<file path="src/rtl/pong_game_ctrl.sv">
// Per-frame Pong sequencer: paddle positions from ADC samples, ball motion, bounces,
// scoring and the serve/play/game-over flow. Outputs only move on frame_tick.
module pong_game_ctrl #(
  parameter int H_ACTIVE     = 640,
  parameter int V_ACTIVE     = 480,
  parameter int BAR_W        = 10,
  parameter int BAR_H        = 40,
  parameter int BALL_SPEED   = 2,
  parameter int SERVE_FRAMES = 60,
  parameter int WIN_SCORE    = 9
) (
  input  logic        clk,
  input  logic        reset_n,
  input  logic        i_frame_tick,
  input  logic [11:0] i_adc1_val,
  input  logic        i_adc1_valid,
  input  logic [11:0] i_adc2_val,
  input  logic        i_adc2_valid,
  input  logic        i_start_btn,
  output logic [15:0] o_pongbar1_y,
  output logic [15:0] o_pongbar2_y,
  output logic [15:0] o_bal_x,
  output logic [15:0] o_bal_y,
  output logic [3:0]  o_score1,
  output logic [3:0]  o_score2,
  output logic [2:0]  o_game_state
);

  localparam logic [2:0] S_IDLE     = 3'd0;
  localparam logic [2:0] S_SERVE    = 3'd1;
  localparam logic [2:0] S_PLAY     = 3'd2;
  localparam logic [2:0] S_POINT    = 3'd3;
  localparam logic [2:0] S_GAMEOVER = 3'd4;

  localparam int               CNT_W    = $clog2(SERVE_FRAMES + 1);
  localparam logic [CNT_W-1:0] CNT_LAST = CNT_W'(SERVE_FRAMES - 1);

  localparam logic [9:0]  PAD_MAX   = 10'(V_ACTIVE - BAR_H);
  localparam logic [11:0] SAMP_CLIP = 12'((V_ACTIVE - BAR_H) * 8);
  localparam logic [9:0]  BAR_H_V   = 10'(BAR_H);
  localparam logic [9:0]  X_CTR     = 10'(H_ACTIVE / 2);
  localparam logic [9:0]  Y_CTR     = 10'(V_ACTIVE / 2);
  localparam logic [9:0]  X_LEFT    = 10'(BAR_W);
  localparam logic [9:0]  X_RIGHT   = 10'(H_ACTIVE - BAR_W - 1);
  localparam logic [9:0]  Y_MAX     = 10'(V_ACTIVE - 1);
  localparam logic [3:0]  WIN       = 4'(WIN_SCORE);

  localparam logic signed [12:0] STEP     = 13'(BALL_SPEED);
  localparam logic signed [12:0] NX_LEFT  = 13'(BAR_W);
  localparam logic signed [12:0] NX_RIGHT = 13'(H_ACTIVE - BAR_W - 1);
  localparam logic signed [12:0] NY_MAX   = 13'(V_ACTIVE - 1);

  logic [11:0]      r_samp1, r_samp2;
  logic [9:0]       r_pad1, r_pad2;
  logic [9:0]       r_bal_x, r_bal_y;
  logic             r_dx, r_dy;
  logic [3:0]       r_score1, r_score2;
  logic [2:0]       r_state;
  logic [CNT_W-1:0] r_frame_cnt;
  logic             r_start_d;

  logic [11:0]      w_src1, w_src2;
  logic [9:0]       w_pad1_n, w_pad2_n;
  logic             w_edge, w_hit1, w_hit2;
  logic signed [12:0] w_nx, w_ny;
  logic [9:0]       w_bal_x_n, w_bal_y_n;
  logic             w_dx_n, w_dy_n;
  logic [3:0]       w_score1_n, w_score2_n;
  logic [2:0]       w_state_n;
  logic [CNT_W-1:0] w_cnt_n;

  // A strobe arriving on the tick cycle bypasses the held sample.
  assign w_src1   = i_adc1_valid ? i_adc1_val : r_samp1;
  assign w_src2   = i_adc2_valid ? i_adc2_val : r_samp2;
  assign w_pad1_n = (w_src1 >= SAMP_CLIP) ? PAD_MAX : {1'b0, w_src1[11:3]};
  assign w_pad2_n = (w_src2 >= SAMP_CLIP) ? PAD_MAX : {1'b0, w_src2[11:3]};

  assign w_edge = i_start_btn & ~r_start_d;

  // Hit test uses the pre-move ball row against the paddles registered before this tick.
  assign w_hit1 = (r_bal_y >= r_pad1) && (r_bal_y < r_pad1 + BAR_H_V);
  assign w_hit2 = (r_bal_y >= r_pad2) && (r_bal_y < r_pad2 + BAR_H_V);

  assign w_nx = r_dx ? ($signed({3'b000, r_bal_x}) + STEP) : ($signed({3'b000, r_bal_x}) - STEP);
  assign w_ny = r_dy ? ($signed({3'b000, r_bal_y}) + STEP) : ($signed({3'b000, r_bal_y}) - STEP);

  always_comb begin
    w_bal_x_n  = r_bal_x;
    w_bal_y_n  = r_bal_y;
    w_dx_n     = r_dx;
    w_dy_n     = r_dy;
    w_score1_n = r_score1;
    w_score2_n = r_score2;
    w_state_n  = r_state;
    w_cnt_n    = r_frame_cnt;
    case (r_state)
      S_IDLE: begin
        if (w_edge) begin
          w_state_n = S_SERVE;
          w_cnt_n   = '0;
        end
      end
      S_SERVE: begin
        if (i_frame_tick) begin
          w_bal_x_n = X_CTR;
          w_bal_y_n = Y_CTR;
          if (r_frame_cnt == CNT_LAST) begin
            w_state_n = S_PLAY;
            w_dy_n    = 1'b1;
            w_cnt_n   = '0;
          end else begin
            w_cnt_n = r_frame_cnt + 1'b1;
          end
        end
      end
      S_PLAY: begin
        if (i_frame_tick) begin
          if (w_ny <= 13'sd0) begin
            w_bal_y_n = '0;
            w_dy_n    = 1'b1;
          end else if (w_ny >= NY_MAX) begin
            w_bal_y_n = Y_MAX;
            w_dy_n    = 1'b0;
          end else begin
            w_bal_y_n = w_ny[9:0];
          end
          w_bal_x_n = w_nx[9:0];
          // On a miss the ball keeps its overshoot position until POINT recentres it.
          if (!r_dx && (w_nx < NX_LEFT)) begin
            if (w_hit1) begin
              w_bal_x_n = X_LEFT;
              w_dx_n    = 1'b1;
            end else begin
              if (r_score2 < WIN) w_score2_n = r_score2 + 1'b1;
              w_dx_n    = 1'b0;
              w_state_n = S_POINT;
            end
          end else if (r_dx && (w_nx > NX_RIGHT)) begin
            if (w_hit2) begin
              w_bal_x_n = X_RIGHT;
              w_dx_n    = 1'b0;
            end else begin
              if (r_score1 < WIN) w_score1_n = r_score1 + 1'b1;
              w_dx_n    = 1'b1;
              w_state_n = S_POINT;
            end
          end
        end
      end
      S_POINT: begin
        // dx already points at the loser, so it also identifies the scorer.
        if (i_frame_tick) begin
          w_bal_x_n = X_CTR;
          w_bal_y_n = Y_CTR;
          w_cnt_n   = '0;
          w_state_n = ((r_dx ? r_score1 : r_score2) == WIN) ? S_GAMEOVER : S_SERVE;
        end
      end
      S_GAMEOVER: begin
        if (w_edge) begin
          w_score1_n = '0;
          w_score2_n = '0;
          w_dx_n     = 1'b1;
          w_state_n  = S_SERVE;
          w_cnt_n    = '0;
        end
      end
      default: begin
        w_state_n = S_IDLE;
      end
    endcase
  end

  always_ff @(posedge clk or negedge reset_n) begin
    if (!reset_n) begin
      r_samp1     <= '0;
      r_samp2     <= '0;
      r_pad1      <= PAD_MAX >> 1;
      r_pad2      <= PAD_MAX >> 1;
      r_bal_x     <= X_CTR;
      r_bal_y     <= Y_CTR;
      r_dx        <= 1'b1;
      r_dy        <= 1'b1;
      r_score1    <= '0;
      r_score2    <= '0;
      r_state     <= S_IDLE;
      r_frame_cnt <= '0;
      r_start_d   <= 1'b0;
    end else begin
      r_start_d <= i_start_btn;
      if (i_adc1_valid) r_samp1 <= i_adc1_val;
      if (i_adc2_valid) r_samp2 <= i_adc2_val;
      if (i_frame_tick) begin
        r_pad1 <= w_pad1_n;
        r_pad2 <= w_pad2_n;
      end
      r_bal_x     <= w_bal_x_n;
      r_bal_y     <= w_bal_y_n;
      r_dx        <= w_dx_n;
      r_dy        <= w_dy_n;
      r_score1    <= w_score1_n;
      r_score2    <= w_score2_n;
      r_state     <= w_state_n;
      r_frame_cnt <= w_cnt_n;
    end
  end

  assign o_pongbar1_y = {6'b0, r_pad1};
  assign o_pongbar2_y = {6'b0, r_pad2};
  assign o_bal_x      = {6'b0, r_bal_x};
  assign o_bal_y      = {6'b0, r_bal_y};
  assign o_score1     = r_score1;
  assign o_score2     = r_score2;
  assign o_game_state = r_state;

endmodule

</file>
<file path="config.mk">
export PLATFORM = asap7
export DESIGN_NAME = pong_game_ctrl
export DESIGN_NICKNAME = d
export VERILOG_FILES = /design/src/rtl/pong_game_ctrl.sv
export SDC_FILE = /design/constraint.sdc
export NUM_CORES = 1
export LEC_CHECK = 0
export BUFFER_PORTS_ARGS = -buffer_cell BUFx2_ASAP7_75t_R
export CELL_PAD_IN_SITES_DETAIL_PLACEMENT = 0
export CELL_PAD_IN_SITES_GLOBAL_PLACEMENT = 1
export CORE_UTILIZATION = 41
export CORNER = BC
export CTS_CLUSTER_DIAMETER = 25
export DETAILED_ROUTE_END_ITERATION = 10
export GPL_ROUTABILITY_DRIVEN = 0
export PLACE_DENSITY = 0.79
export SETUP_SLACK_MARGIN = 30.0
export SYNTH_ARGS = -nofsm -noshare
export SYNTH_HDL_FRONTEND = slang
export SYNTH_SLANG_ARGS = --single-unit
</file>
<file path="constraint.sdc">
# times in ps, capacitances in fF
create_clock -name clk -period 265 [get_ports clk]
set_input_delay 0 -clock clk [delete_from_list [all_inputs] [get_ports clk]]
set_output_delay 0 -clock clk [all_outputs]
set_load 0.5 [all_outputs]
</file>
Word level (Yosys, flattened, before mapping) --
Index checks and enable logic that the tools add are counted.
Cells by class: bitwise gates (word level) 2, order comparisons 12, equality and inequality tests 24, reductions and logical operators 19, $add $sub $neg 9, muxes and demuxes 60
Operators by type and width (count):
- $mux W10 | 10
- $mux W4 | 11
- $pmux W10 S2 | 2
- $mux W3 | 10
- $mux W13 | 2
- $ge A12 B12 Y1 const B | 2
- $mux W12 | 2
- $mux W6 | 4
- $ne A2 B2 Y1 const B | 12
- $add A10 B2 Y11 const B | 2
- $sub A10 B2 Y11 const B | 2
- $add A10 B6 Y10 const B | 2
- $ge A10 B10 Y1 | 2
- $lt A10 B10 Y1 | 2
- $mux W9 | 2
- $pmux W6 S3 | 1
- $pmux W4 S2 | 2
- $ge A13 B10 Y1 const B | 1
- $gt A13 B11 Y1 const B | 1
- $le A13 B1 Y1 const B | 1
- $lt A13 B5 Y1 const B | 1
- $ne A3 B3 Y1 const B | 4
- $pmux W3 S4 | 1
- $mux W1 | 11
- other kinds (24) | 36
Storage, ports and cells: input bits 30, word-level logic and storage cells 139, output and inout bits 75, register bits 84

Logic depth before layout (Yosys ltp) --
Gate-level depths: netlist of the first run.
depth in word-level cells 8, mapped depth 12

Worst setup path after synthesis of the first run --
OpenSTA, ideal clock, no wires.
kind register to register, start point register r_bal_x[2], end point register r_score2[3] (netlist: o_score2[3]), cell stages (with the launch flop) 13, path buffers 3, arrival 270.8 ps, library setup time 15.2 ps, slack -21.0 ps, clock period less this slack 286.0 ps, cell sequence DFFASRHQNx1 -> BUFx6f -> OR4x1 -> BUFx3 -> NOR2x1 -> OR3x2 -> AND5x2 -> AO21x1 -> BUFx6f -> OAI21x1 -> OA21x2 -> OR5x1 -> AOI21x1
Between the ends: cells in the longest elaborated chain, start to end 6, elaborated cells on any way between the ends 7, those cells by class add/sub (2); order compare (1); eq/ne (1); mux (1); reduce/logical (2)
RTL lines:
- start: declaration | RTL line 55 | logic [9:0] r_bal_x, r_bal_y;
- start signal: assignment | RTL line 197 | r_bal_x <= w_bal_x_n;
- $sub A10 B2 Y11 or $add A10 B2 Y11 (tied branches) | RTL line 84 | assign w_nx = r_dx ? ($signed({3'b000, r_bal_x}) + STEP) : ($signed({3'b000, r_bal_x}) - STEP);
- $mux W13 * | RTL line 84
- $lt A13 B5 Y1 * | RTL line 129 | if (!r_dx && (w_nx < NX_LEFT)) begin
- $logic_and A1 B1 Y1 * | RTL line 129
- $ne A2 B2 Y1 (no line) *
- $reduce_and A6 Y1 (no line) *
- end signal: assignment | RTL line 202 | r_score2 <= w_score2_n;
- end: declaration | RTL line 57 | logic [3:0] r_score1, r_score2;
Mark *: on every way between the ends. The rest lies on a longest branch, timed or not. A chain may end at the register's enable or synchronous reset.

Worst setup path in the final report of the first run --
start point register r_bal_x[3], end point register r_score1[0] (netlist: o_score1[0])
Between the ends: cells in the longest elaborated chain, start to end 6, elaborated cells on any way between the ends 10, those cells by class add/sub (2); order compare (2); eq/ne (2); mux (1); reduce/logical (3)
RTL lines:
- $sub A10 B2 Y11 or $add A10 B2 Y11 (tied branches) | RTL line 84
- $mux W13 * | RTL line 84
- $gt A13 B11 Y1 or $lt A13 B5 Y1 (tied branches) | RTL line 138, 129
- $logic_and A1 B1 Y1, on equally long branches | RTL line 138, 129
- $ne A2 B2 Y1 (no line)
- $reduce_and A7 Y1 (no line) *
- end signal: assignment | RTL line 201 | r_score1 <= w_score1_n;
- end: declaration | RTL line 57
Marks and branches as above.

==> results of run 1 <==
## cell usage after synthesis, types with 3 or more instances
| cell | instances |
|---|---|
| AND2x2 | 26 |
| AND3x1 | 26 |
| AND4x1 | 11 |
| AND5x1 | 5 |
| AO21x1 | 59 |
| AO221x1 | 5 |
| AO22x1 | 8 |
| AO31x2 | 4 |
| AO32x1 | 7 |
| AOI21x1 | 18 |
| AOI221x1 | 3 |
| BUFx2 | 56 |
| BUFx6f | 3 |
| DFFASRHQNx1 | 75 |
| INVx1 | 62 |
| MAJx2 | 4 |
| NAND2x1 | 42 |
| NAND3x1 | 5 |
| NOR2x1 | 33 |
| OA211x2 | 15 |
| OA21x2 | 33 |
| OA22x2 | 8 |
| OAI21x1 | 19 |
| OAI22x1 | 3 |
| OR2x2 | 9 |
| OR3x1 | 21 |
| OR4x1 | 8 |
| XNOR2x2 | 20 |
| XOR2x2 | 3 |
## power breakdown
group / switching (W) / internal [W] / total, W
registers: 0.000111 / 0.000489 / 0.000600
clock network: 0.000168 / 0.000159 / 0.000327
logic: 0.000700 / 0.000776 / 0.00148
total: 0.000979 / 0.00142 / 0.00240
## logic make-up (layout without fill, tap and decap cells)
| family | Yosys count | after routing | synth area share, % |
|---|---|---|---|
| adder cells (fa/ha/maj) | 4 | 4 | 0.648 |
| flip-flops | 75 | 75 | 35.1 |
| AO/OA/AOI/OAI | 190 | 190 | 26.9 |
| AND/OR/NAND/NOR | 197 | 197 | 23.4 |
| XOR/XNOR | 23 | 23 | 4.56 |
| other | 2 | 102 | 0.108 |
| buffers and inverters | 125 | 342 | 9.36 |
## sequential cells by signal, summed over array words and instances (netlist names)
register / count
r_samp1: 9
r_pad2: 9
r_start_d: 1
r_dx: 1
r_pad1: 9
r_bal_x: 10
r_frame_cnt: 6
r_bal_y: 9
r_dy: 1
o_score2: 4
o_game_state: 3
r_samp2: 9
o_score1: 4
## critical path: cells and delay by family (launching register included)
| family | cells | cell delay, ps |
|---|---|---|
| AOI/OAI and AO/OA | 5 | 92 |
| buffers and inverters | 2 | 35 |
| DFF | 1 | 52 |
| and+or+nand+nor | 4 | 84 |
## through the flow
stage,utilization [%],power (W)
3_5_place_dp,50.5,0.00198
2_1_floorplan,-,0.00164
4_1_cts,55.6,0.00239
6_report,55.9,0.00240
5_1_grt,55.9,0.00248
3_3_place_gp,50.5,0.00196
## repair_timing
item,CTS,global route
hold endpoints to repair,69,2
setup endpoints to repair,33,33
pin swaps,25,16
gates resized for setup,8,1
hold buffers,75,2
setup buffers,21,3
## metal layers
metal,vias to the layer above,share of wire [%],GRT usage (%)
M1,2642,-,-
M2,3812,36,20.6
M3,426,52,19.6
M4,70,8.9,2.03
M5,0,3.1,2.84
M6,0,0,0
M7,-,0,0
## cell type report
class | instances | share of cell area (%)
clock buffer | 12 | 1.45
clock inverter | 4 | 0.339
inverter | 63 | 2.59
multi-input combinational | 414 | 42.5
sequential | 75 | 26.4
tap | 102 | 2.76
tie | 102 | 4.15
timing repair buffer | 263 | 19.7
## worst max path at each step
stage	from	to	depth (start not counted)
6_report	r_bal_x[3]$_DFFE_PN0P_	o_score1[0]$_DFFE_PN0P_	11
5_1_grt	r_bal_x[2]$_DFFE_PN0P_	o_game_state[2]$_DFFE_PN0P_	11
4_1_cts	r_bal_x[3]$_DFFE_PN0P_	o_score1[0]$_DFFE_PN0P_	11
3_5_place_dp	r_bal_x[2]$_DFFE_PN0P_	o_score2[3]$_DFFE_PN0P_	10
3_3_place_gp	r_bal_x[3]$_DFFE_PN0P_	o_score2[3]$_DFFE_PN0P_	10
2_1_floorplan	r_dx$_DFFE_PN1P_	o_score2[3]$_DFFE_PN0P_	11
==> results by group, run 1 <==
Outcome
  – Outcome: finished, violations left
  – Failing checks: negative setup slack

Clock network
  – Clock Path Buffers: 2
  – Clk root buf: BUFx4
  – CTS Buf Count: 9
  – Clk pin slew, worst setup/hold paths: 20 ps
  – Worst-skew pair later-pin latency: 49 ps
  – Htree depth: 3
  – CTS sink count: 75
  – CTS tree: done

Detailed routing
  – Detailed-route DRC error count: 0
  – ANT nets after route: 0
  – DR iter-0 viols: 119
  – Wirelength per Cell: 1.90 um
  – 1st-pass router iterations: 4
  – Vias: 6950
  – Total Wirelength: 1.97 mm
  – Vias per cell: 6.71
  – Wire length on M3: 1.03 mm
  – M4 WL: 175 um
  – Routed length on M2: 703 um

Critical path
  – WP data arrival: 315 ps
  – Reg2Reg Setup Slack: -14 ps
  – Required time of the critical path: 301 ps
  – CP max FO: 6
  – Worst R2R Path Depth: 11
  – Cells along the critical path: OR4x1, BUFx6f, NOR3x2, BUFx6f, OR3x1, OA21x2, OA211x2, OA21x2, AO31x2, AND4x1, AO21x1
  – Highest cell delay on the worst timing path: 52 ps
  – Crit start category: flop
  – FF-to-FF Start: r_bal_x[3]$_DFFE_PN0P_
  – Slowest CP cell: DFFASRHQNx1
  – R2r endpoint: o_score1[0]$_DFFE_PN0P_
  – Crit. End Element: flop
  – Crit path kind: reg -> reg

Placed design
  – Hpwl dp: 1.49 mm
  – Post-Place Worst Slack: -20.6 ps
  – Post-placement cell count: 918
  – PortBufs: 71
  – Placed instance area: 97.2 um2

Pwr
  – PD cells: 22300 mW/mm2
  – Peak VDD IR: 5.37 mV
  – Leak pwr: 63.9 nW

Synth
  – Ranking of synthesized cells by area: DFFASRHQNx1, AO21x1, BUFx2
  – Synth cell types: 47
  – Register area share after synthesis: 35.1%
  – Synth async-reset ratio: 100%
  – Synthesized cell area: 81.0 um2
  – Share of the synthesized area in the top cell type: 35.1%
  – Cells after Synth: 616
  – Yosys warns: 1
  – Synth Area per Inst: 0.131 um2
  – Biggest area consumer among synthesized cells: DFFASRHQNx1
  – Synth Flop Type: DFFASRHQNx1
  – Flops & latches, synth: 75

Global route
  – Number of global-route vias before repair: 6519
  – First-pass GRT wire length: 3.15 mm
  – Grt ovf: 0
  – Largest net degree at the start of global routing: 33
  – Global-route usage over all layers: 9.29%

Floorplanning
  – Area of the core: 193 um2
  – Die X: 16.1 um
  – Row cnt: 51
  – Die area: 258 um2
  – Initial Utilization: 42.0%
  – Die Y: 16.1 um
  – Number of I/O pins: 105

Finish
  – Area of the multi-input gates: 45.8 um2
  – Design area: 108 um2
  – Leading cell type in the layout, fill and taps excluded: BUFx2
  – Final cell count without fillers: 1035
  – Antenna cell count: 0
  – Share of cells above drive strength 1: 45.6%
  – Most frequent cells in the layout: BUFx2, BUFx3, DFFASRHQNx1, TIEHIx1, INVx1
  – Layout Nets: 958
  – Seq. cell area: 28.4 um2
  – Fillers: 1044
  – P&R area growth vs syn: 32.9%

Timing
  – Skew final: 3.49 ps
  – Period utilisation layout: 105%
  – Crit path time final: 279 ps
  – RSZ-0062 raised after global routing: yes
  – Worst Hold Margin: 2.80 ps
  – Setup TNS: -153 ps
  – Fmax: 3580 MHz
  – Final Hold Viols: 0
  – Least-Margin Pin Slew: 84.2 ps
  – Final Setup Violations: 23
  – Post-route setup slack: -14.3 ps
  – Slew headroom: 73.7%
  – Fin. max-slew vios: 0

Min path
  – Hold Path End: r_samp2[10]$_DFF_PN0_
  – Hold Crit Start: i_adc2_valid
  – WHS Path Cells: 4
  – Hold Crit Class: in -> reg

Run
  – Max capacitance violation total: 0
Power figures use the tool's default switching activity.
==> inputs of run 2 (changes only) <==
Settings changed: CORE_UTILIZATION 41 to 45.
Clock period 265 ps to 315 ps, I/O delays scaled along.
==> results by group, run 2 (synthesized netlist as in run 1, its figures left out) <==
Detailed routing
  – Detailed-route DRC error count: 0 (unchanged)
  – Routed length on M2: 692 um (-1.6%)
  – Wirelength per Cell: 1.96 um (+3.0%)
  – 1st-pass router iterations: 4 (unchanged)
  – Wire length on M3: 943 um (-8.1%)
  – Vias: 6668 (-4.1%)
  – DR iter-0 viols: 121 (+1.7%)
  – M4 WL: 184 um (+5.1%)
  – Vias per cell: 6.99 (+4.1%)
  – Total Wirelength: 1.87 mm (-5.0%)
  – ANT nets after route: 0 (unchanged)

Timing
  – Slew headroom: 34.0% (-40 points)
  – Final Hold Viols: 0 (unchanged)
  – RSZ-0062 raised after global routing: yes
  – Fmax: 3500 MHz (-2.3%)
  – Least-Margin Pin Slew: 211 ps (+127 ps)
  – Period utilisation layout: 90.8% (-15 points)
  – Skew final: 3.60 ps (+0.111 ps)
  – Worst Hold Margin: 2.09 ps (-0.712 ps)
  – Final Setup Violations: 0 (-100%)
  – Crit path time final: 286 ps (+6.70 ps)
  – Fin. max-slew vios: 0 (unchanged)
  – Setup TNS: 0 ps (+153 ps)

Clock network
  – Clk pin slew, worst setup/hold paths: 21 ps (about the same)
  – CTS sink count: 75 (unchanged)
  – Worst-skew pair later-pin latency: 49 ps (about the same)
  – Clock Path Buffers: 2 (unchanged)
  – Htree depth: 3 (unchanged)
  – CTS tree: done
  – Clk root buf: BUFx4
  – CTS Buf Count: 9 (unchanged)

Critical path
  – Slowest CP cell: DFFASRHQNx1
  – Crit-path most repeated cell: OA211x2
  – Crit. End Element: flop
  – WP data arrival: 321 ps (+6 ps)
  – Highest cell delay on the worst timing path: 44 ps (-8 ps)
  – Critical path origin: r_pad1[6]$_DFFE_PN1P_
  – Reg2Reg Setup Slack: 29 ps (+43 ps)
  – Crit path kind: reg -> reg
  – CP max FO: 8 (+2)
  – R2r endpoint: r_bal_x[4]$_DFFE_PN0P_
  – Worst R2R Path Depth: 10 (-1)
  – Critical Path End: r_bal_x[4]$_DFFE_PN0P_
  – FF-to-FF Start: r_pad1[6]$_DFFE_PN1P_
  – Crit start category: flop
  – Cells along the critical path: BUFx6f, NOR2x1, OA211x2, OR3x1, OR4x1, OA211x2, OA21x2, NAND2x1, AND2x2, AO221x1
  – Required time of the critical path: 350 ps (+49 ps)

Finish
  – P&R area growth vs syn: 23.3%
  – Area of the multi-input gates: 45.0 um2 (-1.6%)
  – Antenna cell count: 0 (unchanged)
  – Fillers: 931 (-11%)
  – Layout Nets: 881 (-8.0%)
  – Seq. cell area: 28.4 um2 (unchanged)
  – Leading cell type in the layout, fill and taps excluded: BUFx2
  – Max FFs per register: 10 (unchanged)
  – Largest register by flop count: r_bal_x
  – Most frequent cells in the layout: BUFx2, DFFASRHQNx1, TIEHIx1
  – Share of cells above drive strength 1: 40.0% (-5.6 points)

Floorplanning
  – Die X: 15.4 um (-4.0%)
  – Area of the core: 176 um2 (-8.4%)
  – Die Y: 15.4 um (-4.0%)
  – Initial Utilization: 45.9% (+3.8 points)
  – Row cnt: 49 (-3.9%)
  – Number of I/O pins: 105 (unchanged)
  – Die area: 238 um2 (-7.8%)

Run
  – Max capacitance violation total: 0 (unchanged)

Pwr
  – Clock Power Share: 14.6% (+1.0 points)
  – Peak VDD IR: 4.58 mV (-15%)
  – PD cells: 18800 mW/mm2 (-16%)
  – Switch Pwr: 0.000788 W (-20%)
  – Leak pwr: 54.5 nW (-15%)
  – Power Internal: 0.00109 W (-23%)
  – Combinational cell fraction of total power: 58.5% (-2.9 points)
  – Sw Share: 41.9% (+1.1 points)
  – Flop pwr share: 26.9% (+1.9 points)

Global route
  – Grt ovf: 0 (unchanged)
  – Largest net degree at the start of global routing: 49 (+48%)
  – Number of global-route vias before repair: 6039 (-7.4%)
  – Global-route usage over all layers: 9.33% (+0.037 points)
  – First-pass GRT wire length: 2.95 mm (-6.3%)

Min path
  – Hold Crit Class: in -> reg

Outcome
  – Outcome: complete, no violations

Placed design
  – Hpwl dp: 1.37 mm (-8.2%)
  – PortBufs: 71 (unchanged)
==> run 2: changes by cell type in the layout (fill, tap and decap cells not counted), sizes merged <==
| cell | before | now |
|---|---|---|
| BUF | 275 | 198 |
==> run 2: repair_timing <==
action | 4_1_cts | 5_1_grt
hold buffers | 68 | 3
endpoints found under the setup margin | 18 | 18
gates resized for setup | 3 | 2
setup buffers | 8 | 9
pin swaps | 2 | 5
hold endpoints to repair | 65 | 3
==> run 2: final cells by class <==
type / instances / share of cell area (%)
multi-input combinational: 414 / 45.1
sequential: 75 / 28.5
timing repair buffer: 186 / 14.4
tie: 102 / 4.47
tap: 98 / 2.86
inverter: 63 / 2.77
clock buffer: 12 / 1.56
clock inverter: 4 / 0.365
==> run 2: power groups by stage <==
stage | registers, W | clock network [W] | logic, W
after CTS | 0.000507 | 0.000275 | 0.00108
final | 0.000505 | 0.000274 | 0.00110
after global placement | 0.000517 | 0 | 0.00103
after detailed placement | 0.000518 | 0 | 0.00104
after floorplan | 0.000489 | 0 | 0.000881
after global routing | 0.000511 | 0.000287 | 0.00114
==> run 2: per-layer routing <==
metal,vias to the layer above,part of all wire (%),global-route usage (%)
M7,-,0,0
M6,0,0,0
M5,0,2.5,2.46
M4,57,9.9,2.61
M3,457,51,19.2
M2,3665,37,21.1
M1,2489,-,-
==> run 2: how the worst min path moves through the flow <==
| stage | startpoint | to | cells after the start |
|---|---|---|---|
| finish | i_adc1_valid | r_samp1[9]$_DFF_PN0_ | 5 |
| global route | i_adc1_val[4] | r_samp1[4]$_DFF_PN0_ | 5 |
| CTS | i_adc2_val[5] | r_samp2[5]$_DFF_PN0_ | 5 |
| detailed placement | i_start_btn | r_start_d$_DFF_PN0_ | 1 |
| global placement | i_start_btn | r_start_d$_DFF_PN0_ | 1 |
| floorplan | reset_n | r_bal_x[6]$_DFFE_PN1P_ | 0 |
==> run 2: critical path, delay by kind of cell (launching register included) <==
family / cells / cell delay [ps]
AND/OR/NAND/NOR: 5 / 111
AO/OA/AOI/OAI: 4 / 96
flip-flops: 1 / 44
buffers and inverters: 1 / 17
==> run 2: metrics by stage <==
stage                     power [W]  utilization (%)  instance area [um2]  setup slack, ps  cells
after floorplan             0.00137                -                 85.4             30.5    716
after global placement      0.00154             51.6                 91.0             19.6    850
after detailed placement    0.00155             51.6                 91.0             16.4    850
after CTS                   0.00186             56.0                 98.8             29.5    942
after global routing        0.00194             56.6                 99.9             23.2    954
final                       0.00188             56.6                 99.9             29.0    954
